Note: the PDK is modified. The flow below ran on ASAP7 with modified .lib files, in which the cells' delays, pin capacitances and power were randomly rescaled. The results are therefore not those of the original ASAP7. The other PDK files (.lef, .gds, wire RC) are unchanged.

<file path="config.mk">
export PLATFORM = asap7
export DESIGN_NAME = ddr_frame_prefetch
export DESIGN_NICKNAME = d
export VERILOG_FILES = /design/src/rtl/ddr_frame_prefetch.sv
export SDC_FILE = /design/constraint.sdc
export NUM_CORES = 1
export LEC_CHECK = 0
export ABC_AREA = 1
export BC_NLDM_LIB_FILES = /design/modified/asap7sc7p5t_AO_RVT_FF_nldm_211120.lib /design/modified/asap7sc7p5t_INVBUF_RVT_FF_nldm_220122.lib /design/modified/asap7sc7p5t_OA_RVT_FF_nldm_211120.lib /design/modified/asap7sc7p5t_SIMPLE_RVT_FF_nldm_211120.lib /design/modified/asap7sc7p5t_SEQ_RVT_FF_nldm_220123.lib
export BUFFER_PORTS_ARGS = -buffer_cell BUFx2_ASAP7_75t_R
export CAP_MARGIN = 10
export CORE_MARGIN = 0.5
export CORE_UTILIZATION = 65
export CORNER = BC
export DETAILED_ROUTE_END_ITERATION = 10
export PLACE_DENSITY = 0.9
export SLEW_MARGIN = 15
export SYNTH_ARGS = -nofsm -noshare
export SYNTH_HDL_FRONTEND = slang
export SYNTH_SLANG_ARGS = --single-unit
</file>
<file path="constraint.sdc">
# times in ps, capacitances in fF
create_clock -name clk133_p -period 660 [get_ports clk133_p]
set_input_delay 66 -clock clk133_p [delete_from_list [all_inputs] [get_ports clk133_p]]
set_output_delay 66 -clock clk133_p [all_outputs]
set_load 2 [all_outputs]
</file>
<file path="src/rtl/ddr_frame_prefetch.sv">
// Streams one frame of 16-bit words from DDR into a first-word-fall-through
// pixel FIFO, keeping at most one read outstanding.
module ddr_frame_prefetch #(
  parameter int unsigned FRAME_WORDS  = 307200,
  parameter logic [23:0] BASE_ADDRESS = 24'h000000,
  parameter int unsigned FIFO_DEPTH   = 16
) (
  input  logic        clk133_p,
  input  logic        rst,
  input  logic        frameStart,
  output logic        read,
  output logic [23:0] readAddress,
  input  logic        readAcknowledge,
  input  logic [15:0] readData,
  input  logic        pixelPop,
  output logic [15:0] pixelData,
  output logic        pixelValid,
  output logic        underflow
);

  // state | meaning
  // IDLE  | after reset, waiting for the first frameStart
  // FETCH | issue the next read once the FIFO has room for its word
  // WAIT  | read outstanding, waiting for readAcknowledge
  // DRAIN | frameStart arrived mid-read; finish it, discard the word, restart
  // DONE  | whole frame requested; the FIFO keeps draining

  localparam int CNT_W   = $clog2(FIFO_DEPTH + 1);
  localparam int PTR_W   = $clog2(FIFO_DEPTH);
  localparam int WORDS_W = $clog2(FRAME_WORDS + 1);

  localparam logic [CNT_W-1:0]   DEPTH_C = CNT_W'(FIFO_DEPTH);
  localparam logic [WORDS_W-1:0] LAST_C  = WORDS_W'(FRAME_WORDS - 1);

  typedef enum logic [2:0] {IDLE, FETCH, WAIT, DRAIN, DONE} state_t;

  state_t             state;
  logic [CNT_W-1:0]   count;
  logic [PTR_W-1:0]   wr_ptr;
  logic [PTR_W-1:0]   rd_ptr;
  logic [WORDS_W-1:0] words_issued;
  logic [15:0]        mem [FIFO_DEPTH];

  logic push;
  logic pop;
  logic flush;

  // Restart (frameStart, or the discarded acknowledge in DRAIN) beats any push or pop.
  assign flush = frameStart || ((state == DRAIN) && readAcknowledge);
  assign push  = !rst && !flush && (state == WAIT) && readAcknowledge;
  assign pop   = !flush && pixelPop && (count != '0);

  assign pixelValid = (count != '0);
  assign pixelData  = mem[rd_ptr];

  always_ff @(posedge clk133_p) begin
    if (push) mem[wr_ptr] <= readData;
  end

  always_ff @(posedge clk133_p) begin
    if (rst) begin
      state        <= IDLE;
      read         <= 1'b0;
      readAddress  <= BASE_ADDRESS;
      words_issued <= '0;
      count        <= '0;
      wr_ptr       <= '0;
      rd_ptr       <= '0;
      underflow    <= 1'b0;
    end else begin
      if (flush) begin
        count     <= '0;
        wr_ptr    <= '0;
        rd_ptr    <= '0;
        underflow <= 1'b0;
      end else begin
        if (push) wr_ptr <= wr_ptr + 1'b1;
        if (pop)  rd_ptr <= rd_ptr + 1'b1;
        if (push && !pop)      count <= count + 1'b1;
        else if (!push && pop) count <= count - 1'b1;
        if (pixelPop && (count == '0)) underflow <= 1'b1;
      end

      case (state)
        IDLE, DONE: begin
          if (frameStart) begin
            readAddress  <= BASE_ADDRESS;
            words_issued <= '0;
            state        <= FETCH;
          end
        end
        FETCH: begin
          if (frameStart) begin
            readAddress  <= BASE_ADDRESS;
            words_issued <= '0;
          end else if (count < DEPTH_C) begin
            read  <= 1'b1;
            state <= WAIT;
          end
        end
        WAIT: begin
          if (readAcknowledge) begin
            read <= 1'b0;
            if (frameStart) begin
              readAddress  <= BASE_ADDRESS;
              words_issued <= '0;
              state        <= FETCH;
            end else begin
              readAddress  <= readAddress + 24'd1;
              words_issued <= words_issued + 1'b1;
              state        <= (words_issued == LAST_C) ? DONE : FETCH;
            end
          end else if (frameStart) begin
            state <= DRAIN;
          end
        end
        DRAIN: begin
          if (readAcknowledge) begin
            read         <= 1'b0;
            readAddress  <= BASE_ADDRESS;
            words_issued <= '0;
            state        <= FETCH;
          end
        end
        default: begin
          read  <= 1'b0;
          state <= IDLE;
        end
      endcase
    end
  end

endmodule

</file>
<file path="asap7_excerpts/config.mk">
# Excerpt of asap7/config.mk
# The design's config.mk overrides what is set with ?=.
export DONT_USE_CELLS          = *x1p*_ASAP7* *xp*_ASAP7*
export DONT_USE_CELLS          += SDF* ICG*
export MIN_ROUTING_LAYER       ?= M2
export MIN_CLK_ROUTING_LAYER   ?= M4
export MAX_ROUTING_LAYER       ?= M7
</file>
<file path="asap7_excerpts/tech.lef">
# Excerpt of asap7/lef/asap7_tech_1x_201209.lef
LAYER M1
  TYPE ROUTING ;
  DIRECTION VERTICAL ;
  PITCH 0.036 ;
  WIDTH 0.018 ;
END M1
LAYER M2
  TYPE ROUTING ;
  DIRECTION HORIZONTAL ;
  WIDTH 0.018 ;
  PITCH 0.045 0.036 ;
END M2
LAYER M3
  TYPE ROUTING ;
  DIRECTION VERTICAL ;
  PITCH 0.036 ;
  WIDTH 0.018 ;
END M3
LAYER M4
  TYPE ROUTING ;
  DIRECTION HORIZONTAL ;
  PITCH 0.048 ;
  WIDTH 0.024 ;
END M4
LAYER M5
  TYPE ROUTING ;
  DIRECTION VERTICAL ;
  PITCH 0.048 ;
  WIDTH 0.024 ;
END M5
LAYER M6
  TYPE ROUTING ;
  DIRECTION HORIZONTAL ;
  PITCH 0.064 ;
  WIDTH 0.032 ;
END M6
LAYER M7
  TYPE ROUTING ;
  DIRECTION VERTICAL ;
  PITCH 0.064 ;
  WIDTH 0.032 ;
  TYPE ROUTING ;
  DIRECTION VERTICAL ;
END M7
# Excerpt of asap7/lef/asap7sc7p5t_28_R_1x_220121a.lef
SITE asap7sc7p5t
  CLASS CORE ;
  SIZE 0.054 BY 0.270 ;
END asap7sc7p5t
</file>
<file path="asap7_excerpts/setRC.tcl">
# Excerpt of asap7/setRC.tcl
# kohm/um and fF/um, for estimates until the routed wires are extracted.
set_layer_rc -layer M2 -resistance 4.62311E-02 -capacitance 1.84542E-01
set_layer_rc -layer M3 -resistance 3.63251E-02 -capacitance 1.53955E-01
set_layer_rc -layer M4 -resistance 2.03083E-02 -capacitance 1.89434E-01
set_layer_rc -layer M5 -resistance 1.93005E-02 -capacitance 1.71593E-01
set_layer_rc -layer M6 -resistance 1.18619E-02 -capacitance 1.76146E-01
set_layer_rc -layer M7 -resistance 1.25311E-02 -capacitance 1.47030E-01
set_wire_rc -signal -resistance 3.23151E-02 -capacitance 1.73323E-01
set_wire_rc -clock -resistance 5.13971E-02 -capacitance 1.44549E-01
</file>
<file path="asap7_excerpts/modified/cells.lib">
/* modified .lib: these are not the original PDK's values */
/* An excerpt, not the whole library; the values are the modified ones that the flow read. Cells:
   for some kinds of gate, the type with the most total area after synthesis of run 1. Some cells of
   the worst setup path after layout of run 1 are included. Delay tables are given for some arcs of
   that path, cut to the rows and columns near its slews and loads. Of an arc's conditions, only
   those that set its delay on the path are kept. Further tables are examples, with their first few
   index points only. Units and nominal conditions, the same in each file, are given once.
   Everything else is left out. */
/* /design/modified/asap7sc7p5t_AO_RVT_FF_nldm_211120.lib (modified) */
library (asap7sc7p5t_AO_RVT_FF_nldm_211120) {
  delay_model : table_lookup;
  capacitive_load_unit (1,ff);
  leakage_power_unit : "1pW";
  time_unit : "1ps";
  voltage_unit : "1V";
  nom_voltage : 0.77;
  lu_table_template (delay_template_7x7_x1) {
    variable_1 : input_net_transition;
    variable_2 : total_output_net_capacitance;
  }
  power_lut_template (power_template_7x7_x1) {
    variable_1 : input_transition_time;
    variable_2 : total_output_net_capacitance;
  }
  cell (AO21x1_ASAP7_75t_R) {
    area : 0.08748;
    leakage_power () {
      value : 43.468;
    }
    pin (Y) {
      direction : output;
      function : "(A1 * A2) + (B)";
      timing () {
        related_pin : "A2";
        timing_sense : positive_unate;
        timing_type : combinational;
        cell_fall (delay_template_7x7_x1) {
          index_1 ("160, 320");
          index_2 ("0.72, 1.44, 2.88");
          values ( \
            "46.4804, 50.012, 55.6747", \
            "62.252, 66.218, 72.466" \
          );
        }
      }
      internal_power () {
        related_pin : "B";
        when : "(!A1 * !A2)";
        rise_power (power_template_7x7_x1) {
          index_1 ("5, 10");
          index_2 ("0.72, 1.44");
          values ( \
            "0.140756, 0.147378", \
            "0.133998, 0.139447" \
          );
        }
      }
    }
    pin (A1) {
      direction : input;
      capacitance : 0.595208;
      rise_capacitance : 0.595208;
      fall_capacitance : 0.587133;
    }
    pin (A2) {
      direction : input;
      capacitance : 0.608806;
      rise_capacitance : 0.608806;
      fall_capacitance : 0.608641;
    }
    pin (B) {
      direction : input;
      capacitance : 0.609084;
      rise_capacitance : 0.601745;
      fall_capacitance : 0.609084;
    }
  }
}
/* /design/modified/asap7sc7p5t_INVBUF_RVT_FF_nldm_220122.lib (modified) */
library (asap7sc7p5t_INVBUF_RVT_FF_nldm_211120) {
  lu_table_template (delay_template_7x7_x1) {
    variable_1 : input_net_transition;
    variable_2 : total_output_net_capacitance;
  }
  cell (BUFx2_ASAP7_75t_R) {
    area : 0.0729;
    leakage_power () {
      value : 46.9684;
    }
    pin (Y) {
      direction : output;
      function : "A";
    }
    pin (A) {
      direction : input;
      capacitance : 0.484715;
      rise_capacitance : 0.484715;
      fall_capacitance : 0.484433;
    }
  }
  cell (BUFx6f_ASAP7_75t_R) {
    area : 0.1458;
    pin (Y) {
      direction : output;
      function : "A";
      timing () {
        related_pin : "A";
        timing_sense : positive_unate;
        timing_type : combinational;
        cell_fall (delay_template_7x7_x1) {
          index_1 ("20, 40");
          index_2 ("92.16, 184.32");
          values ( \
            "62.7096, 105.627", \
            "68.3325, 111.176" \
          );
        }
      }
    }
    pin (A) {
      direction : input;
      capacitance : 1.11985;
      rise_capacitance : 1.11985;
      fall_capacitance : 1.11688;
    }
  }
  cell (INVx1_ASAP7_75t_R) {
    area : 0.04374;
    leakage_power () {
      value : 14.6773;
    }
    pin (Y) {
      direction : output;
      function : "!A";
      timing () {
        related_pin : "A";
        timing_sense : negative_unate;
        timing_type : combinational;
        cell_rise (delay_template_7x7_x1) {
          index_1 ("5, 10");
          index_2 ("0.72, 1.44, 2.88");
          values ( \
            "6.8984, 9.52142, 14.6577", \
            "8.86151, 11.755, 16.8682" \
          );
        }
      }
    }
    pin (A) {
      direction : input;
      capacitance : 0.608507;
      rise_capacitance : 0.608473;
      fall_capacitance : 0.608507;
    }
  }
}
/* /design/modified/asap7sc7p5t_OA_RVT_FF_nldm_211120.lib (modified) */
library (asap7sc7p5t_OA_RVT_FF_nldm_211120) {
  lu_table_template (delay_template_7x7_x1) {
    variable_1 : input_net_transition;
    variable_2 : total_output_net_capacitance;
  }
  power_lut_template (power_template_7x7_x1) {
    variable_1 : input_transition_time;
    variable_2 : total_output_net_capacitance;
  }
  cell (OAI21x1_ASAP7_75t_R) {
    area : 0.11664;
    leakage_power () {
      value : 59.5235;
    }
    pin (Y) {
      direction : output;
      function : "(!A1 * !A2) + (!B)";
      internal_power () {
        related_pin : "B";
        when : "(!A1 * A2)";
        rise_power (power_template_7x7_x1) {
          index_1 ("5, 10");
          index_2 ("0.72, 1.44");
          values ( \
            "0.766646, 0.78147", \
            "0.748886, 0.757831" \
          );
        }
      }
    }
    pin (A1) {
      direction : input;
      capacitance : 0.978976;
      rise_capacitance : 0.978976;
      fall_capacitance : 0.967687;
    }
    pin (A2) {
      direction : input;
      capacitance : 0.852347;
      rise_capacitance : 0.851312;
      fall_capacitance : 0.852347;
    }
    pin (B) {
      direction : input;
      capacitance : 1.08932;
      rise_capacitance : 1.08883;
      fall_capacitance : 1.08932;
    }
  }
  cell (OAI22x1_ASAP7_75t_R) {
    area : 0.1458;
    pin (Y) {
      direction : output;
      function : "(!A1 * !A2) + (!B1 * !B2)";
      timing () {
        related_pin : "B2";
        timing_sense : negative_unate;
        timing_type : combinational;
        when : "(A1 * A2 * !B1)";
        cell_rise (delay_template_7x7_x1) {
          index_1 ("20, 40, 80");
          index_2 ("0.72, 1.44, 2.88");
          values ( \
            "14.1858, 16.517, 20.4915", \
            "18.382, 21.3827, 26.5245", \
            "24.3606, 28.1437, 34.6673" \
          );
        }
      }
    }
    pin (A1) {
      direction : input;
      capacitance : 0.946136;
      rise_capacitance : 0.933219;
      fall_capacitance : 0.946136;
    }
    pin (A2) {
      direction : input;
      capacitance : 1.0548;
      rise_capacitance : 1.0548;
      fall_capacitance : 1.05404;
    }
    pin (B1) {
      direction : input;
      capacitance : 0.872468;
      rise_capacitance : 0.871378;
      fall_capacitance : 0.872468;
    }
    pin (B2) {
      direction : input;
      capacitance : 0.986915;
      rise_capacitance : 0.986915;
      fall_capacitance : 0.97392;
    }
  }
}
/* /design/modified/asap7sc7p5t_SIMPLE_RVT_FF_nldm_211120.lib (modified) */
library (asap7sc7p5t_SIMPLE_RVT_FF_nldm_250407) {
  lu_table_template (delay_template_7x7) {
    variable_1 : input_net_transition;
    variable_2 : total_output_net_capacitance;
  }
  cell (AND3x1_ASAP7_75t_R) {
    area : 0.08748;
    cell_leakage_power : 29.017;
    leakage_power () {
      value : 29.017;
    }
    pin (Y) {
      direction : output;
      function : "(A * B * C)";
      timing () {
        related_pin : "A";
        timing_sense : positive_unate;
        timing_type : combinational;
        cell_rise (delay_template_7x7) {
          index_1 ("5, 10");
          index_2 ("0.72, 1.44, 2.88");
          values ( \
            "21.0051, 24.4189, 30.2483", \
            "22.6796, 26.0745, 31.8948" \
          );
        }
      }
    }
    pin (A) {
      direction : input;
      capacitance : 0.450792;
      rise_capacitance : 0.450171;
      fall_capacitance : 0.450792;
    }
    pin (B) {
      direction : input;
      capacitance : 0.422588;
      rise_capacitance : 0.422588;
      fall_capacitance : 0.41488;
    }
    pin (C) {
      direction : input;
      capacitance : 0.445338;
      rise_capacitance : 0.445338;
      fall_capacitance : 0.4371;
    }
  }
  cell (FAx1_ASAP7_75t_R) {
    area : 0.20412;
    cell_leakage_power : 66.8978;
    leakage_power () {
      value : 66.8978;
    }
    pin (CON) {
      direction : output;
      function : "(!A * !B) + (!A * !CI) + (!B * !CI)";
      timing () {
        related_pin : "A";
        timing_sense : negative_unate;
        timing_type : combinational;
        cell_rise (delay_template_7x7) {
          index_1 ("5, 10, 20");
          index_2 ("0.72, 1.44, 2.88");
          values ( \
            "14.4675, 18.3608, 26.0618", \
            "15.8624, 19.7688, 27.4927", \
            "18.4141, 22.3203, 30.0636" \
          );
        }
      }
    }
    pin (SN) {
      direction : output;
      function : "(A * B * !CI) + (A * !B * CI) + (!A * B * CI) + (!A * !B * !CI)";
    }
    pin (A) {
      direction : input;
      capacitance : 1.49159;
      rise_capacitance : 1.49159;
      fall_capacitance : 1.49022;
    }
    pin (B) {
      direction : input;
      capacitance : 1.63665;
      rise_capacitance : 1.63426;
      fall_capacitance : 1.63665;
    }
    pin (CI) {
      direction : input;
      capacitance : 1.20544;
      rise_capacitance : 1.2038;
      fall_capacitance : 1.20544;
    }
  }
  cell (NAND2x1_ASAP7_75t_R) {
    area : 0.08748;
    cell_leakage_power : 56.2276;
    leakage_power () {
      value : 56.2276;
    }
    pin (Y) {
      direction : output;
      function : "(!A) + (!B)";
      timing () {
        related_pin : "A";
        timing_sense : negative_unate;
        timing_type : combinational;
        cell_rise (delay_template_7x7) {
          index_1 ("10, 20");
          index_2 ("1.44, 2.88");
          values ( \
            "12.0927, 16.2464", \
            "15.5724, 19.8898" \
          );
        }
      }
    }
    pin (A) {
      direction : input;
      capacitance : 0.917133;
      rise_capacitance : 0.917133;
      fall_capacitance : 0.888513;
    }
    pin (B) {
      direction : input;
      capacitance : 0.918467;
      rise_capacitance : 0.917099;
      fall_capacitance : 0.918467;
    }
  }
  cell (NOR2x1_ASAP7_75t_R) {
    area : 0.08748;
    cell_leakage_power : 26.1476;
    leakage_power () {
      value : 26.1476;
    }
    pin (Y) {
      direction : output;
      function : "(!A * !B)";
      timing () {
        related_pin : "A";
        timing_sense : negative_unate;
        timing_type : combinational;
        cell_rise (delay_template_7x7) {
          index_1 ("5, 10");
          index_2 ("0.72, 1.44, 2.88");
          values ( \
            "9.88478, 12.6369, 18.0196", \
            "11.6603, 14.5002, 19.9099" \
          );
        }
      }
    }
    pin (A) {
      direction : input;
      capacitance : 0.827974;
      rise_capacitance : 0.80009;
      fall_capacitance : 0.827974;
    }
    pin (B) {
      direction : input;
      capacitance : 0.839184;
      rise_capacitance : 0.839184;
      fall_capacitance : 0.837695;
    }
  }
  cell (OR4x1_ASAP7_75t_R) {
    area : 0.10206;
    cell_leakage_power : 41.657;
    leakage_power () {
      value : 41.657;
    }
    pin (Y) {
      direction : output;
      function : "(A) + (B) + (C) + (D)";
      timing () {
        related_pin : "A";
        timing_sense : positive_unate;
        timing_type : combinational;
        cell_rise (delay_template_7x7) {
          index_1 ("5, 10, 20");
          index_2 ("0.72, 1.44");
          values ( \
            "11.2774, 13.6059", \
            "12.8887, 15.22", \
            "15.1099, 17.4877" \
          );
        }
      }
    }
    pin (A) {
      direction : input;
      capacitance : 0.551821;
      rise_capacitance : 0.551821;
      fall_capacitance : 0.550519;
    }
    pin (B) {
      direction : input;
      capacitance : 0.515462;
      rise_capacitance : 0.505801;
      fall_capacitance : 0.515462;
    }
    pin (C) {
      direction : input;
      capacitance : 0.514361;
      rise_capacitance : 0.503719;
      fall_capacitance : 0.514361;
    }
    pin (D) {
      direction : input;
      capacitance : 0.529572;
      rise_capacitance : 0.518003;
      fall_capacitance : 0.529572;
    }
  }
  cell (XOR2x2_ASAP7_75t_R) {
    area : 0.16038;
    cell_leakage_power : 137.216;
    leakage_power () {
      value : 137.216;
    }
    pin (Y) {
      direction : output;
      function : "(A * !B) + (!A * B)";
      timing () {
        related_pin : "A";
        timing_sense : non_unate;
        timing_type : combinational;
        cell_rise (delay_template_7x7) {
          index_1 ("5, 10");
          index_2 ("1.44, 2.88");
          values ( \
            "19.7156, 21.9221", \
            "20.9679, 23.178" \
          );
        }
      }
    }
    pin (A) {
      direction : input;
      capacitance : 0.896243;
      rise_capacitance : 0.826847;
      fall_capacitance : 0.896243;
    }
    pin (B) {
      direction : input;
      capacitance : 0.973566;
      rise_capacitance : 0.973566;
      fall_capacitance : 0.96768;
    }
  }
}
/* /design/modified/asap7sc7p5t_SEQ_RVT_FF_nldm_220123.lib (modified) */
library (asap7sc7p5t_SEQ_RVT_FF_nldm_220123) {
  lu_table_template (delay_template_7x7) {
    variable_1 : input_net_transition;
    variable_2 : total_output_net_capacitance;
  }
  power_lut_template (passive_power_template_7x1) {
    variable_1 : input_transition_time;
  }
  cell (DFFHQNx1_ASAP7_75t_R) {
    area : 0.2916;
    leakage_power () {
      value : 114.53;
    }
    pin (QN) {
      direction : output;
      function : "IQN";
    }
    pin (CLK) {
      direction : input;
      capacitance : 0.464589;
      rise_capacitance : 0.46053;
      fall_capacitance : 0.464589;
      internal_power () {
        when : "(!D * !QN)";
        fall_power (passive_power_template_7x1) {
          index_1 ("5, 10, 20");
          values ( \
            "0.992716, 0.984703, 0.977571" \
          );
        }
      }
    }
    pin (D) {
      direction : input;
      capacitance : 0.553001;
      rise_capacitance : 0.553001;
      fall_capacitance : 0.551138;
    }
    ff (IQN,IQNN) {
      clocked_on : "CLK";
      next_state : "!D";
    }
  }
  cell (DFFHQNx3_ASAP7_75t_R) {
    area : 0.32076;
    pin (QN) {
      direction : output;
      function : "IQN";
      timing () {
        related_pin : "CLK";
        timing_sense : non_unate;
        timing_type : rising_edge;
        cell_fall (delay_template_7x7) {
          index_1 ("10, 20, 40");
          index_2 ("2.88, 5.76");
          values ( \
            "65.964, 72.9019", \
            "69.536, 76.4755", \
            "74.6617, 81.5935" \
          );
        }
      }
    }
    pin (CLK) {
      direction : input;
      capacitance : 0.464735;
      rise_capacitance : 0.461031;
      fall_capacitance : 0.464735;
    }
    pin (D) {
      direction : input;
      capacitance : 0.55326;
      rise_capacitance : 0.55326;
      fall_capacitance : 0.551369;
    }
    ff (IQN,IQNN) {
      clocked_on : "CLK";
      next_state : "!D";
    }
  }
}
</file>
Results with the modified .lib:
-- Word level (Yosys, flattened, before mapping)
Memories as Yosys holds them, arrays and structs flattened. A register that Yosys moved wholly into a read port is not among the register bits.
Index checks and enable logic that the tools add are counted.
- input bits: 21
- memory bits (writable): 256
- memories: 1
- bits in registers: 61
- memories (memory ; depth ; width ; read ports ; clocked after Yosys merged registers in ; wr ports ; line ; RTL):
    mem ; 16 ; 16 ; 1 ; 1 ; 1 ; 42 ; logic [15:0] mem [FIFO_DEPTH];
- eq/ne operators: 13
- $lt $le $gt $ge: 1
- add/subtract/negate cells: 6
- reductions and logical operators: 26
- mux-type cells: 29
- bitwise gates (word level): 1
- operators with widths (kind ; number):
    two-way mux 24 bit ; 4
    two-way mux 19 bit ; 4
    case mux 24 bit (3 select lines) ; 1
    case mux 19 bit (3 select lines) ; 1
    adder 24 x 1 -> 24 bit (second input constant) ; 1
    two-way mux 3 bit ; 8
    adder 19 x 1 -> 19 bit (second input constant) ; 1
    equality test 19 bit (second input constant) ; 1
    case mux 3 bit (4 select lines) ; 1
    two-way mux 5 bit ; 2
    != test 2 bit (second input constant) ; 5
    logical AND 1 bit ; 9
    adder 4 x 1 -> 4 bit (second input constant) ; 2
    two-way mux 4 bit ; 2
    AND reduction 4 bit ; 2
    equality test 3 x 2 -> 1 bit (second input constant) ; 2
    OR reduction 2 bit ; 3
    adder 5 x 1 -> 5 bit (second input constant) ; 1
    zero test 5 bit ; 1
    < comparator 5 bit (second input constant) ; 1
    two-way mux 1 bit ; 5
    AND reduction 5 bit ; 1
    nonzero test 5 bit ; 1
    subtractor 5 x 1 -> 5 bit (second input constant) ; 1
    12 further kinds ; 16

-- Depth between registers and ports, before layout
Gate-level depths: netlist of run 1.
- depth after elaboration: 11
- gate-level depth with buffers: 14

-- Least setup slack after synthesis of run 1
OpenSTA, ideal clock, no wires.
- path kind: register to register
- start point: register state[2]
- end point: register count[4]
- setup time: 15.9 ps
- arrival: 307.7 ps
- cell stages (with the launch flop): 14
- required time: 644.1 ps
- slack: 336.4 ps
- clock period less this slack: 323.6 ps
- cells stage by stage: DFFHQNx1 > INVx3 > NOR2x2 > AO21x2 > NOR2x2 > AND2x4 > NAND2x1 > INVx1 > FAx1 > OR4x1 > NAND2x1 > OAI21x1 > XOR2x2 > NOR2x1
- cells in the longest elaborated chain, start to end: 10
- elaborated cells on any way between the ends: 17
- classes of those cells: eq/ne (2); mux (1); reduce/logical (14)
- RTL lines (item ; line ; RTL):
    start: declaration ; 37 ; state_t state;
    start signal: assignment ; 111 ; state <= (words_issued == LAST_C) ? DONE : FETCH;
    equality test 3 x 2 -> 1 bit ; 49 ; assign flush = frameStart || ((state == DRAIN) && readAcknowledge);
    logical AND 1 bit ; 49 ;
    logical OR 1 bit ; 49 ;
    zero test 1 bit ; 50, 51 ;
    logical AND 1 bit (3 in series) ; 50 ; assign push = !rst && !flush && (state == WAIT) && readAcknowledge;
    zero test 1 bit ; 80 ; else if (!push && pop) count <= count - 1'b1;
    logical AND 1 bit ; 80 ;
    nonzero test 2 bit (no line) ; - ;
    end signal: assignment ; 79 ; if (push && !pop) count <= count + 1'b1;
    end signal: assignment ; 80 ;
    end: declaration ; 38 ; logic [CNT_W-1:0] count;
Parallel ways exist; a longest one is shown, timed or not.
A chain may end at the register's enable or synchronous reset.

-- Use of the excerpt's cells after synthesis of run 1
- cells by type (cell type ; number ; total area (µm²)):
    DFFHQNx1 ; 321 ; 93.604
    OAI21x1 ; 330 ; 38.491
    AO21x1 ; 355 ; 31.055
    NAND2x1 ; 222 ; 19.421
    INVx1 ; 278 ; 12.160
    BUFx2 ; 108 ; 7.873
    NOR2x1 ; 58 ; 5.074
    AND3x1 ; 50 ; 4.374
    OAI22x1 ; 18 ; 2.624
    BUFx6f ; 14 ; 2.041
    OR4x1 ; 16 ; 1.633
    XOR2x2 ; 3 ; 0.481
    FAx1 ; 2 ; 0.408
    types not in the excerpt (26) ; 131 ; 15.411
    all cells ; 1906 ; 234.651

-- Cell delays on the worst setup path of the routed design of run 1
Loads are pin plus wire capacitance. Wire resistance can move a delay away from a plain table lookup.
- path kind: register to output
- launch clock arrival: 83.4 ps
- arcs (cell type ; arc ; edges ; wire delay to the input (ps) ; slew at the input (ps) ; load capacitance (fF) ; cell delay (ps) ; output arrival (ps)):
    DFFHQNx3 ; CLK to QN ; rise to fall ; 0.0 ; 12.8 ; 2.95 ; 67.1 ; 150.5
    BUFx6f ; A to Y ; fall to fall ; 0.1 ; 28.2 ; 104.67 ; 31.3 ; 181.8
    AO21x1 ; A2 to Y ; fall to fall ; 123.3 ; 389.8 ; 0.73 ; 69.2 ; 374.3
    AO21x1 ; B to Y ; fall to fall ; 0.1 ; 18.9 ; 1.08 ; 25.9 ; 400.3
    NAND2x1 ; A to Y ; fall to rise ; 0.1 ; 17.4 ; 1.45 ; 14.7 ; 415.0
    OAI21x1 ; A2 to Y ; rise to fall ; 0.2 ; 16.6 ; 1.03 ; 9.1 ; 424.4
    OAI22x1 ; B2 to Y ; fall to rise ; 0.1 ; 32.3 ; 1.94 ; 21.1 ; 445.5
    BUFx2 ; A to Y ; rise to rise ; 0.4 ; 27.2 ; 2.19 ; 23.1 ; 469.0
- arrival: 469.2 ps
- required time: 594.0 ps
- slack: 124.8 ps

Results with the modified .lib:
==> metrics, run 1 <==
max-cap check violation count=0; post-CTS sizing=0; number of synthesized register bits=321; final critical-path share of the clock period=81.1%; Final Cell Area=243 um^2; Unique masters post-synth=39; RSZ-0062 raised after global routing=false; IO Pins=64; WL/cell=2.30 um; Final Wtd Congestion=0.576; Clock Path Buffers=3; hold path depth=5; commonest non-fill, non-tap cell in the layout=AO21x1; final hold violations=0; Synth async-reset ratio=0%; R2R cell count=10; largest net degree at the start of global routing=129; Placed Area=233 um^2; CTS tree=built; P per Cell Area=8630 nW/um^2; simple logic cell fraction of the synthesized area=15.3%; Min Clock Period, post-route=535 ps; Slew Limit Fails=75; Synth Flop Type=DFFHQNx1; largest family of logic cells by synthesized area=compound AO/OA/AOI/OAI gates; vias in the first global route=15.0k; XOR/XNOR Fraction of Synth Area=0.273%; DR DRC count=0; critical path endpoint category=output port; VDD IR max=0.00260 V; Nets=1930; DRT Wirelength=4750 um; crit path DAT=469 ps; Post-Syn Instances=1906; sequential cell area fraction in the yosys report=39.9%; Syn Std Cell Area=235 um^2; DRT Pass-1 Iters=4; TNS Setup=0 ps; outcome=finished with violations; CP Launch Type=register; Initial DRC Count=452; GRT overflow=0; commonest cells after routing, fill and taps aside=AO21x1, OAI21x1, DFFHQNx1; Setup CP Type=register to output port; global-route wire length before repair=7540 um; Final HPWL DP=2940 um; Ys Warns=1; pre-CTS setup slack=224 ps; post-synthesis compound-gate area fraction=33.7%; worst clock skew=6.09 ps; Via density=7.90; DR vias=16.3k; post-CTS setup buffer count=0; GRT M3 Usage=30.3%; Total Routing Usage GR=14.3%; root buf cell=BUFx4; syn nets=1929; syn avg cell area=0.123 um^2; area of the core=358 um^2; worst-path maximum fanout=128; initial core utilization=65.5%; GR Util M2=34.3%; post-cts hold buffer count=14; htree depth=2; Layout area overhead=3.59%; clk slew on worst S/H paths=13 ps; # rows=70; violated checks=slew limit; Tightest Pin Transition=404 ps; worst-skew pair later-pin latency=83 ps; f_max=1870 MHz; busiest grt layer=M2; DIE WIDTH=20 um; Die H=20 um; fin worst setup slack=125 ps; Hold Crit Class=input port to register; die area=400 um^2; adder-cell share of the synthesized area=0.174%; # diodes=0; clock sink count=321; leakage=102 nW; share of cells above drive strength 1=12.6%; Port Buffers=63; Final setup viols=0; DRT antenna net count=0; M4 Usage GRT=2.52%; WP data required=594 ps; cts bufs inserted=40; Slew HR=-26.2%
-- critical path: stages (launching register included) --
cell      delay (ps)
DFFHQNx3          67
BUFx6f            31
AO21x1            69
AO21x1            26
NAND2x1           15
OAI21x1            9
OAI22x1           21
BUFx2             23
-- power by group --
part / switching, mW / total (mW) / internal [mW]
registers: 0.0137 / 1.06 / 1.05
clock network: 0.237 / 0.757 / 0.519
logic: 0.134 / 0.278 / 0.143
total: 0.385 / 2.10 / 1.71
-- per-stage QoR --
stage	power [mW]	utilization, %	hold WS (ps)	instances
after floorplan	1.33	-	49.0	1906
after global placement	1.37	65.0	51.2	1986
after detailed placement	1.37	65.0	52.4	1986
after CTS	2.10	67.7	0.715	2063
after global routing	2.14	67.9	8.11	2068
final	2.10	67.9	10.9	2068
-- path summary, 6_finish.rpt --
kind | from | endpoint | slack (ps)
setup / recovery | register | pixelData[12] | 125
hold / removal | pixelPop | underflow | 11
setup reg to reg | state[2] | mem[0][6] | 223
hold reg to reg | readAddress[21] | readAddress[21] | 52
-- cell families (layout without fill, tap and decap cells) --
group | Yosys count | after routing
adder cells (fa/ha/maj) | 2 | 2
AO/OA/AOI/OAI | 766 | 766
flip-flops | 321 | 321
buffers and inverters | 424 | 446
AND/OR/NAND/NOR | 389 | 389
XOR/XNOR | 4 | 4
-- synth_stat cells (2+ instances only) --
master	count	area share, %
OR2x2	5	0.19
BUFx2	108	3.4
AO22x1	2	0.11
NOR2x2	2	0.12
AO21x1	355	13
BUFx6f	14	0.87
NAND2x2	4	0.25
INVx4	2	0.075
NAND2x1	222	8.3
BUFx12f	5	0.56
BUFx3	10	0.37
AND2x2	7	0.26
NOR3x1	3	0.21
OA211x2	5	0.25
INVx1	278	5.2
OAI21x1	330	16
AND4x1	3	0.13
OAI22x1	18	1.1
AND3x1	50	1.9
AOI21x1	9	0.45
OR4x1	16	0.70
FAx1	2	0.17
OA21x2	40	1.7
INVx2	3	0.075
INVx3	3	0.093
AO32x1	4	0.20
NAND3x1	13	0.89
XOR2x2	3	0.21
NOR2x1	58	2.2
OR5x1	3	0.15
DFFHQNx1	321	40
-- layout make-up --
class	count	area, um^2
well taps	140	4.08
inverters	286	12.8
flip-flops and latches	321	93.6
multi-input cells	1161	116
fillers	1698	115
clock buffers	59	8.47
repair buffers	97	7.76
clock inverters	4	0.233
-- per-layer routing --
metal | vias to the layer above | share of wire, % | wire length, um
M4 | 94 | 13 | 635
M5 | 2 | 1.9 | 90
M3 | 1176 | 50 | 2390
M2 | 8833 | 34 | 1630
M7 | - | 0 | 0
M6 | 0 | 0.063 | 3
M1 | 6229 | - | -
-- registers in the layout, summed over array words and instances, names as in the netlist, named ones only --
name and flops:
count 5, mem 256, rd_ptr 4, read 1, readAddress 24, state 3
underflow 1, words_issued 19, wr_ptr 4
(Power assumes the default switching activity.)
==> run 2: changes to the inputs <==
--- a/config.mk
+++ b/config.mk
@@ -5,15 +5,15 @@
 export SDC_FILE = /design/constraint.sdc
 export NUM_CORES = 1
 export LEC_CHECK = 0
-export ABC_AREA = 1
+export ABC_AREA = 0
 export BC_NLDM_LIB_FILES = /design/modified/asap7sc7p5t_AO_RVT_FF_nldm_211120.lib /design/modified/asap7sc7p5t_INVBUF_RVT_FF_nldm_220122.lib /design/modified/asap7sc7p5t_OA_RVT_FF_nldm_211120.lib /design/modified/asap7sc7p5t_SIMPLE_RVT_FF_nldm_211120.lib /design/modified/asap7sc7p5t_SEQ_RVT_FF_nldm_220123.lib
 export BUFFER_PORTS_ARGS = -buffer_cell BUFx2_ASAP7_75t_R
 export CAP_MARGIN = 10
 export CORE_MARGIN = 0.5
-export CORE_UTILIZATION = 65
+export CORE_UTILIZATION = 56
 export CORNER = BC
 export DETAILED_ROUTE_END_ITERATION = 10
-export PLACE_DENSITY = 0.9
+export PLACE_DENSITY = 0.83
 export SLEW_MARGIN = 15
 export SYNTH_ARGS = -nofsm -noshare
 export SYNTH_HDL_FRONTEND = slang
==> constraint.sdc (replaced) <==
# times in ps, capacitances in fF
create_clock -name clk133_p -period 480 [get_ports clk133_p]
set_input_delay 48 -clock clk133_p [delete_from_list [all_inputs] [get_ports clk133_p]]
set_output_delay 48 -clock clk133_p [all_outputs]
set_load 2 [all_outputs]
Results with the modified .lib:
==> metrics, run 2 <==
outcome=completed; largest family of logic cells by synthesized area=compound AO/OA/AOI/OAI gates; simple logic cell fraction of the synthesized area=24.6% (+9.2 points); FF+latch area=93.6 um^2 (unchanged); worst-path maximum fanout=33 (-74%); M4 Usage GRT=2.38% (-0.14 points); Ys Warns=1 (unchanged); VDD IR max=0.00410 V (+58%); switching part of the total=15.3% (-3.1 points); final critical-path share of the clock period=96.6%; XOR/XNOR Fraction of Synth Area=0.140% (-0.13 points); area of the core=402 um^2 (+12%); GR Util M2=28.4% (-5.8 points); sequential cell area fraction in the yosys report=40.9% (+1.0 points); Hold Crit Class=input port to register; DR DRC count=0 (unchanged); CTS tree=built; commonest cells after routing, fill and taps aside=NAND2x1, DFFHQNx1, OA21x2; # diodes=0 (unchanged); global-route wire length before repair=7100 um (-5.9%); Final Wtd Congestion=0.540 (-6.2%); number of synthesized register bits=321 (unchanged); Layout area overhead=3.63% (about the same); post-synthesis compound-gate area fraction=25.2% (-8.5 points); Util after Layout=58.9% (-9.0 points); Via density=7.92 (+0.32%); Syn Std Cell Area=229 um^2 (-2.6%); busiest grt layer=M2; Initial DRC Count=377 (-17%); WL/cell=2.30 um (about the same); root buf cell=BUFx4; # fillers=1986 (+17%); share of the synthesized area in the top cell type=40.9% (+1.0 points); largest area contributor in the netlist=DFFHQNx1; Tightest Pin Transition=220 ps (-184 ps); TNS Setup=0 ps (unchanged); post-cts hold buffer count=20 (+6); max reg flops=256 (unchanged); Port Buffers=63 (unchanged); Hold Path Origin=frameStart; syn nets=1835 (-4.9%); Gate power share=8.6% (-4.6 points); GRT overflow=0 (unchanged); top flop regs=mem x256, readAddress x24, words_issued x19; largest register by flop count=mem; vias in the first global route=14.1k (-6.2%); syn avg cell area=0.126 um^2 (+2.5%); DR vias=15.6k (-4.2%); FF-to-FF Start=state[1]; WP data required=432 ps (-162 ps); top cells by count, synth=NAND2x1, DFFHQNx1, OA21x2; Total Routing Usage GR=12.0% (-2.3 points); Slew Limit Fails=0 (-100%); htree depth=2 (unchanged); top area cells in the synthesized netlist=DFFHQNx1, NAND2x1, OA21x2; # rows=74 (+5.7%); Internal=2.35 mW (+37%); Multi-input gate area=114 um^2 (-1.4%); crit path DAT=416 ps (-54 ps); Nets=1824 (-5.5%); clock sink count=321 (unchanged); final hold violations=0 (unchanged); cts bufs inserted=41 (+2.5%); post-CTS sizing=0 (unchanged); DRT antenna net count=0 (unchanged); IO Pins=64 (unchanged); worst clock skew=5.46 ps (-0.625 ps); switching pwr=0.424 mW (+10%); RSZ-0062 raised after global routing=false; die area=450 um^2 (+12%); Synth async-reset ratio=0% (unchanged); adder-cell share of the synthesized area=0.179% (+0.0046 points); DRT Pass-1 Iters=4 (unchanged); Min Clock Period, post-route=464 ps; post-CTS setup buffer count=0 (unchanged); GRT M3 Usage=25.1% (-5.2 points); Clock Path Buffers=3 (unchanged); f_max=2160 MHz; most common cell in the netlist=NAND2x1; P per Cell Area=11700 nW/um^2 (+35%); Setup CP Type=register to output port; sequential share of power=52.2% (+1.5 points); initial core utilization=56.8% (-8.7 points); Final setup viols=0 (unchanged); share of cells above drive strength 1=35.5% (+23 points); Slew HR=31.4% (+58 points); max-cap check violation count=0 (unchanged); Synth Flop Type=DFFHQNx1; DIE WIDTH=21.2 um (+6.0%); Die H=21.2 um (+6.0%); critical path endpoint category=output port; Post-Syn Instances=1812 (-4.9%); Unique masters post-synth=38 (-2.6%); commonest non-fill, non-tap cell in the layout=NAND2x1; Clock power frac=39.2% (+3.2 points); CP Launch Type=register; leakage=110 nW (+7.8%); largest net degree at the start of global routing=116 (-10%); worst-skew pair later-pin latency=86 ps (+2 ps); DRT Wirelength=4540 um (-4.5%); Final HPWL DP=2820 um (-3.9%); clk slew on worst S/H paths=13 ps (about the same)
run 2: changes by cell type after synthesis, sizes merged, moves of 18 or more:
cell / before / now
OAI21: 330 / 31
AO21: 356 / 92
OA21: 40 / 277
NAND2: 226 / 372
OA211: 5 / 123
INV: 286 / 175
OR3: 2 / 59
NOR2: 60 / 16
OR2: 5 / 26
OR4: 16 / 37
OAI22: 18 / 0
run 2: cell families after synthesis:
group	count (synthesis)
AND/OR/NAND/NOR	616
buffers and inverters	327
XOR/XNOR	2
flip-flops	321
adder cells (fa/ha/maj)	2
AO/OA/AOI/OAI	544
run 2: path summary, 6_finish.rpt:
path	endpoint	slack, ps	cells after the start
worst max-delay path	pixelData[4]	16	6
worst min-delay path	state[2]	9	3
worst max register to register	count[3]	118	10
worst min register to register	words_issued[10]	52	1
run 2: power by group through the flow:
stage          registers, mW  clock network, mW  logic (mW)
2_1_floorplan           1.49                  0       0.204
3_3_place_gp            1.49                  0       0.230
3_5_place_dp            1.49                  0       0.232
4_1_cts                 1.45               1.09       0.238
5_1_grt                 1.45               1.12       0.246
6_report                1.45               1.08       0.238
run 2: layout make-up:
class                      count  share of cell area (%)
sequential                   321                    39.5
clock inverter                 1                  0.0246
tap                          148                    1.82
multi-input combinational   1164                    48.3
timing repair buffer          98                    3.18
clock buffer                  67                    3.86
inverter                     175                    3.27
run 2: worst max-delay path, stage by stage (launching register included):
cell      delay (ps)
DFFHQNx1          47
BUFx3             44
INVx1            108
OR3x1             51
AND3x1            17
AO21x1            25
BUFx2             21
run 2: per-layer routing:
metal,vias up,wire (um)
M7,-,0
M6,0,0
M5,0,112
M4,114,455
M3,926,2280
M2,8545,1690
M1,6056,-
run 2: stage by stage:
step,instances,setup slack (ps),power (mW),hold WS [ps],instance area [um^2]
after global placement,1886,119,1.72,50.5,226
after global routing,1974,1.12,2.81,2.72,237
after detailed placement,1886,113,1.72,51.0,226
after CTS,1974,22.8,2.77,2.93,237
final,1974,16.4,2.77,8.60,237
after floorplan,1812,153,1.69,47.8,229
==> run 3: changes to the inputs <==
--- a/config.mk
+++ b/config.mk
@@ -9,11 +9,12 @@
 export BC_NLDM_LIB_FILES = /design/modified/asap7sc7p5t_AO_RVT_FF_nldm_211120.lib /design/modified/asap7sc7p5t_INVBUF_RVT_FF_nldm_220122.lib /design/modified/asap7sc7p5t_OA_RVT_FF_nldm_211120.lib /design/modified/asap7sc7p5t_SIMPLE_RVT_FF_nldm_211120.lib /design/modified/asap7sc7p5t_SEQ_RVT_FF_nldm_220123.lib
 export BUFFER_PORTS_ARGS = -buffer_cell BUFx2_ASAP7_75t_R
 export CAP_MARGIN = 10
-export CORE_MARGIN = 0.5
+export CORE_MARGIN = 1
 export CORE_UTILIZATION = 56
 export CORNER = BC
 export DETAILED_ROUTE_END_ITERATION = 10
 export PLACE_DENSITY = 0.83
+export RECOVER_POWER = 25
 export SLEW_MARGIN = 15
 export SYNTH_ARGS = -nofsm -noshare
 export SYNTH_HDL_FRONTEND = slang
==> constraint.sdc (replaced) <==
# times in ps, capacitances in fF
create_clock -name clk133_p -period 480 [get_ports clk133_p]
set_input_delay 48 -clock clk133_p [delete_from_list [all_inputs] [get_ports clk133_p]]
set_output_delay 48 -clock clk133_p [all_outputs]
set_load 10 [all_outputs]
Results with the modified .lib:
==> metrics, run 3 (same netlist as run 2, synthesis figures left out) <==
worst-path cell chain=BUFx3 -> OA211x2 -> OR3x1 -> AND3x1 -> AO21x1 -> BUFx2; global-route wire length before repair=7020 um (-1.2%); post-CTS setup buffer count=0 (unchanged); Hold Crit Class=input port to register; worst-path maximum fanout=82 (+150%); Setup crit end=pixelData[9]; Nets=1825 (+0.055%); cts bufs inserted=42 (+2.4%); commonest cells after routing, fill and taps aside=NAND2x1, DFFHQNx1, OA21x2; worst reg-to-reg setup slack=107 ps (-12 ps); RSZ-0062 raised after global routing=false; WL/cell=2.26 um (-1.8%); Final HPWL DP=2550 um (-9.4%); Layout area overhead=3.69% (about the same); Tightest Pin Transition=223 ps (+3.84 ps); top flop regs=mem x256, readAddress x24, words_issued x19; worst clock skew=5.56 ps (+0.0922 ps); Internal=2.35 mW (+0.40%); Total Routing Usage GR=10.9% (-1.1 points); area of the core=402 um^2 (unchanged); outcome=completed; GRT overflow=0 (unchanged); vias in the first global route=14.1k (+0.43%); critical path endpoint category=output port; switching part of the total=16.5% (+1.2 points); switching pwr=0.465 mW (+9.8%); TNS Setup=0 ps (unchanged); Initial DRC Count=402 (+6.6%); f_max=2180 MHz (+1.1%); leakage=110 nW (-0.14%); root buf cell=BUFx4; Die H=22.2 um (+4.7%); largest net degree at the start of global routing=127 (+9.5%); Final Wtd Congestion=0.547 (+1.3%); # rows=74 (unchanged); # diodes=0 (unchanged); FF-to-FF Start=state[1]; commonest non-fill, non-tap cell in the layout=NAND2x1; initial core utilization=56.8% (unchanged); # fillers=1959 (-1.4%); crit path DAT=410 ps (-5 ps); Final Cell Area=237 um^2 (about the same); Placed Area=226 um^2 (about the same); Slew Limit Fails=0 (unchanged); Slew HR=30.2% (-1.2 points); Setup CP Type=register to output port; DRT antenna net count=0 (unchanged); Slowest Stage Delay on Critical Path=70 ps (-38 ps); Clock power frac=39.2% (about the same); IO Pins=64 (unchanged); CTS tree=built; P per Cell Area=11900 nW/um^2 (+1.8%); largest register by flop count=mem; DIE WIDTH=22.2 um (+4.7%); clock sink count=321 (unchanged); CP Launch Type=register; total power=2.82 mW (+1.8%); die area=493 um^2 (+9.7%); DR DRC count=0 (unchanged); Via density=7.96 (+0.42%); VDD IR max=0.00421 V (+2.7%); Gate power share=9.5% (+0.9 points); FF+latch area=93.6 um^2 (unchanged); R2R cell count=10 (unchanged); clk slew on worst S/H paths=13 ps (about the same); DRT Wirelength=4460 um (-1.6%); Port Buffers=63 (unchanged); WP data required=432 ps (about the same); Multi-input gate area=114 um^2 (-0.13%); Final setup viols=0 (unchanged); DRT Pass-1 Iters=4 (unchanged); final hold violations=0 (unchanged); final critical-path share of the clock period=95.5% (-1.1 points); max-cap check violation count=0 (unchanged); htree depth=2 (unchanged); worst-skew pair later-pin latency=87 ps (about the same); max reg flops=256 (unchanged); reg2reg end=count[3]; DR vias=15.7k (+0.68%); Clock Path Buffers=3 (unchanged); share of cells above drive strength 1=35.4% (-0.042 points); Min Clock Period, post-route=458 ps (-5.08 ps); sequential share of power=51.3% (-0.9 points); critical path's slowest cell=BUFx3
==> run 3: how the worst min path moves through the flow <==
stage	from	to	slack, ps	cells after the start
2_1_floorplan	words_issued[13]	words_issued[13]	48	1
3_3_place_gp	words_issued[10]	words_issued[10]	51	1
3_5_place_dp	words_issued[10]	words_issued[10]	51	1
4_1_cts	frameStart	state[2]	1	3
5_1_grt	frameStart	state[2]	0.6	3
6_report	frameStart	state[2]	6	3
==> run 3: critical path: cells and delay by family, from the launching register on <==
kind                   cells  cell delay (ps)
DFF                        1               66
and+or+nand+nor            2               40
AOI/OAI and AO/OA          2               81
buffers and inverters      2              103
==> run 3: cell type report <==
class                   instances  share of cell area, %
multi-input cells            1164                   48.2
well taps                     148                   1.82
clock inverters                10                  0.283
inverters                     175                   3.26
flip-flops and latches        321                   39.5
clock buffers                  63                   3.78
repair buffers                 98                   3.13
==> run 3: metrics by stage <==
step                hold WS, ps  cells  worst slack, ps  util (%)
finish                     5.91   1979             21.5      58.9
global route              0.621   1979             13.4      58.9
CTS                        1.43   1979             31.8      59.0
detailed placement         50.9   1886              114      56.2
global placement           50.6   1886              119      56.2
floorplan                  47.8   1812              153         -
==> run 3: what timing repair did <==
| action | 4_1_cts | 5_1_grt |
|---|---|---|
| hold buffers | 20 | 0 |
| resized for setup | 0 | 0 |
| hold endpoints to repair | 250 | 0 |
==> run 3: layer usage <==
| layer | vias to the layer above | part of all wire, % | track usage, % | wire (um) |
|---|---|---|---|---|
| M7 | - | 0 | 0 | 0 |
| M6 | 0 | 0.067 | 0 | 3 |
| M5 | 2 | 2.9 | 2.54 | 130 |
| M4 | 126 | 12 | 2.44 | 514 |
| M3 | 968 | 48 | 22.0 | 2150 |
| M2 | 8588 | 37 | 26.3 | 1670 |
| M1 | 6063 | - | - | - |
==> run 3: power groups by stage <==
stage | sequential, mW | clock, mW | combinational [mW]
detailed placement | 1.49 | 0 | 0.263
CTS | 1.45 | 1.11 | 0.270
global placement | 1.49 | 0 | 0.262
finish | 1.45 | 1.11 | 0.269
floorplan | 1.49 | 0 | 0.235
global route | 1.45 | 1.14 | 0.277
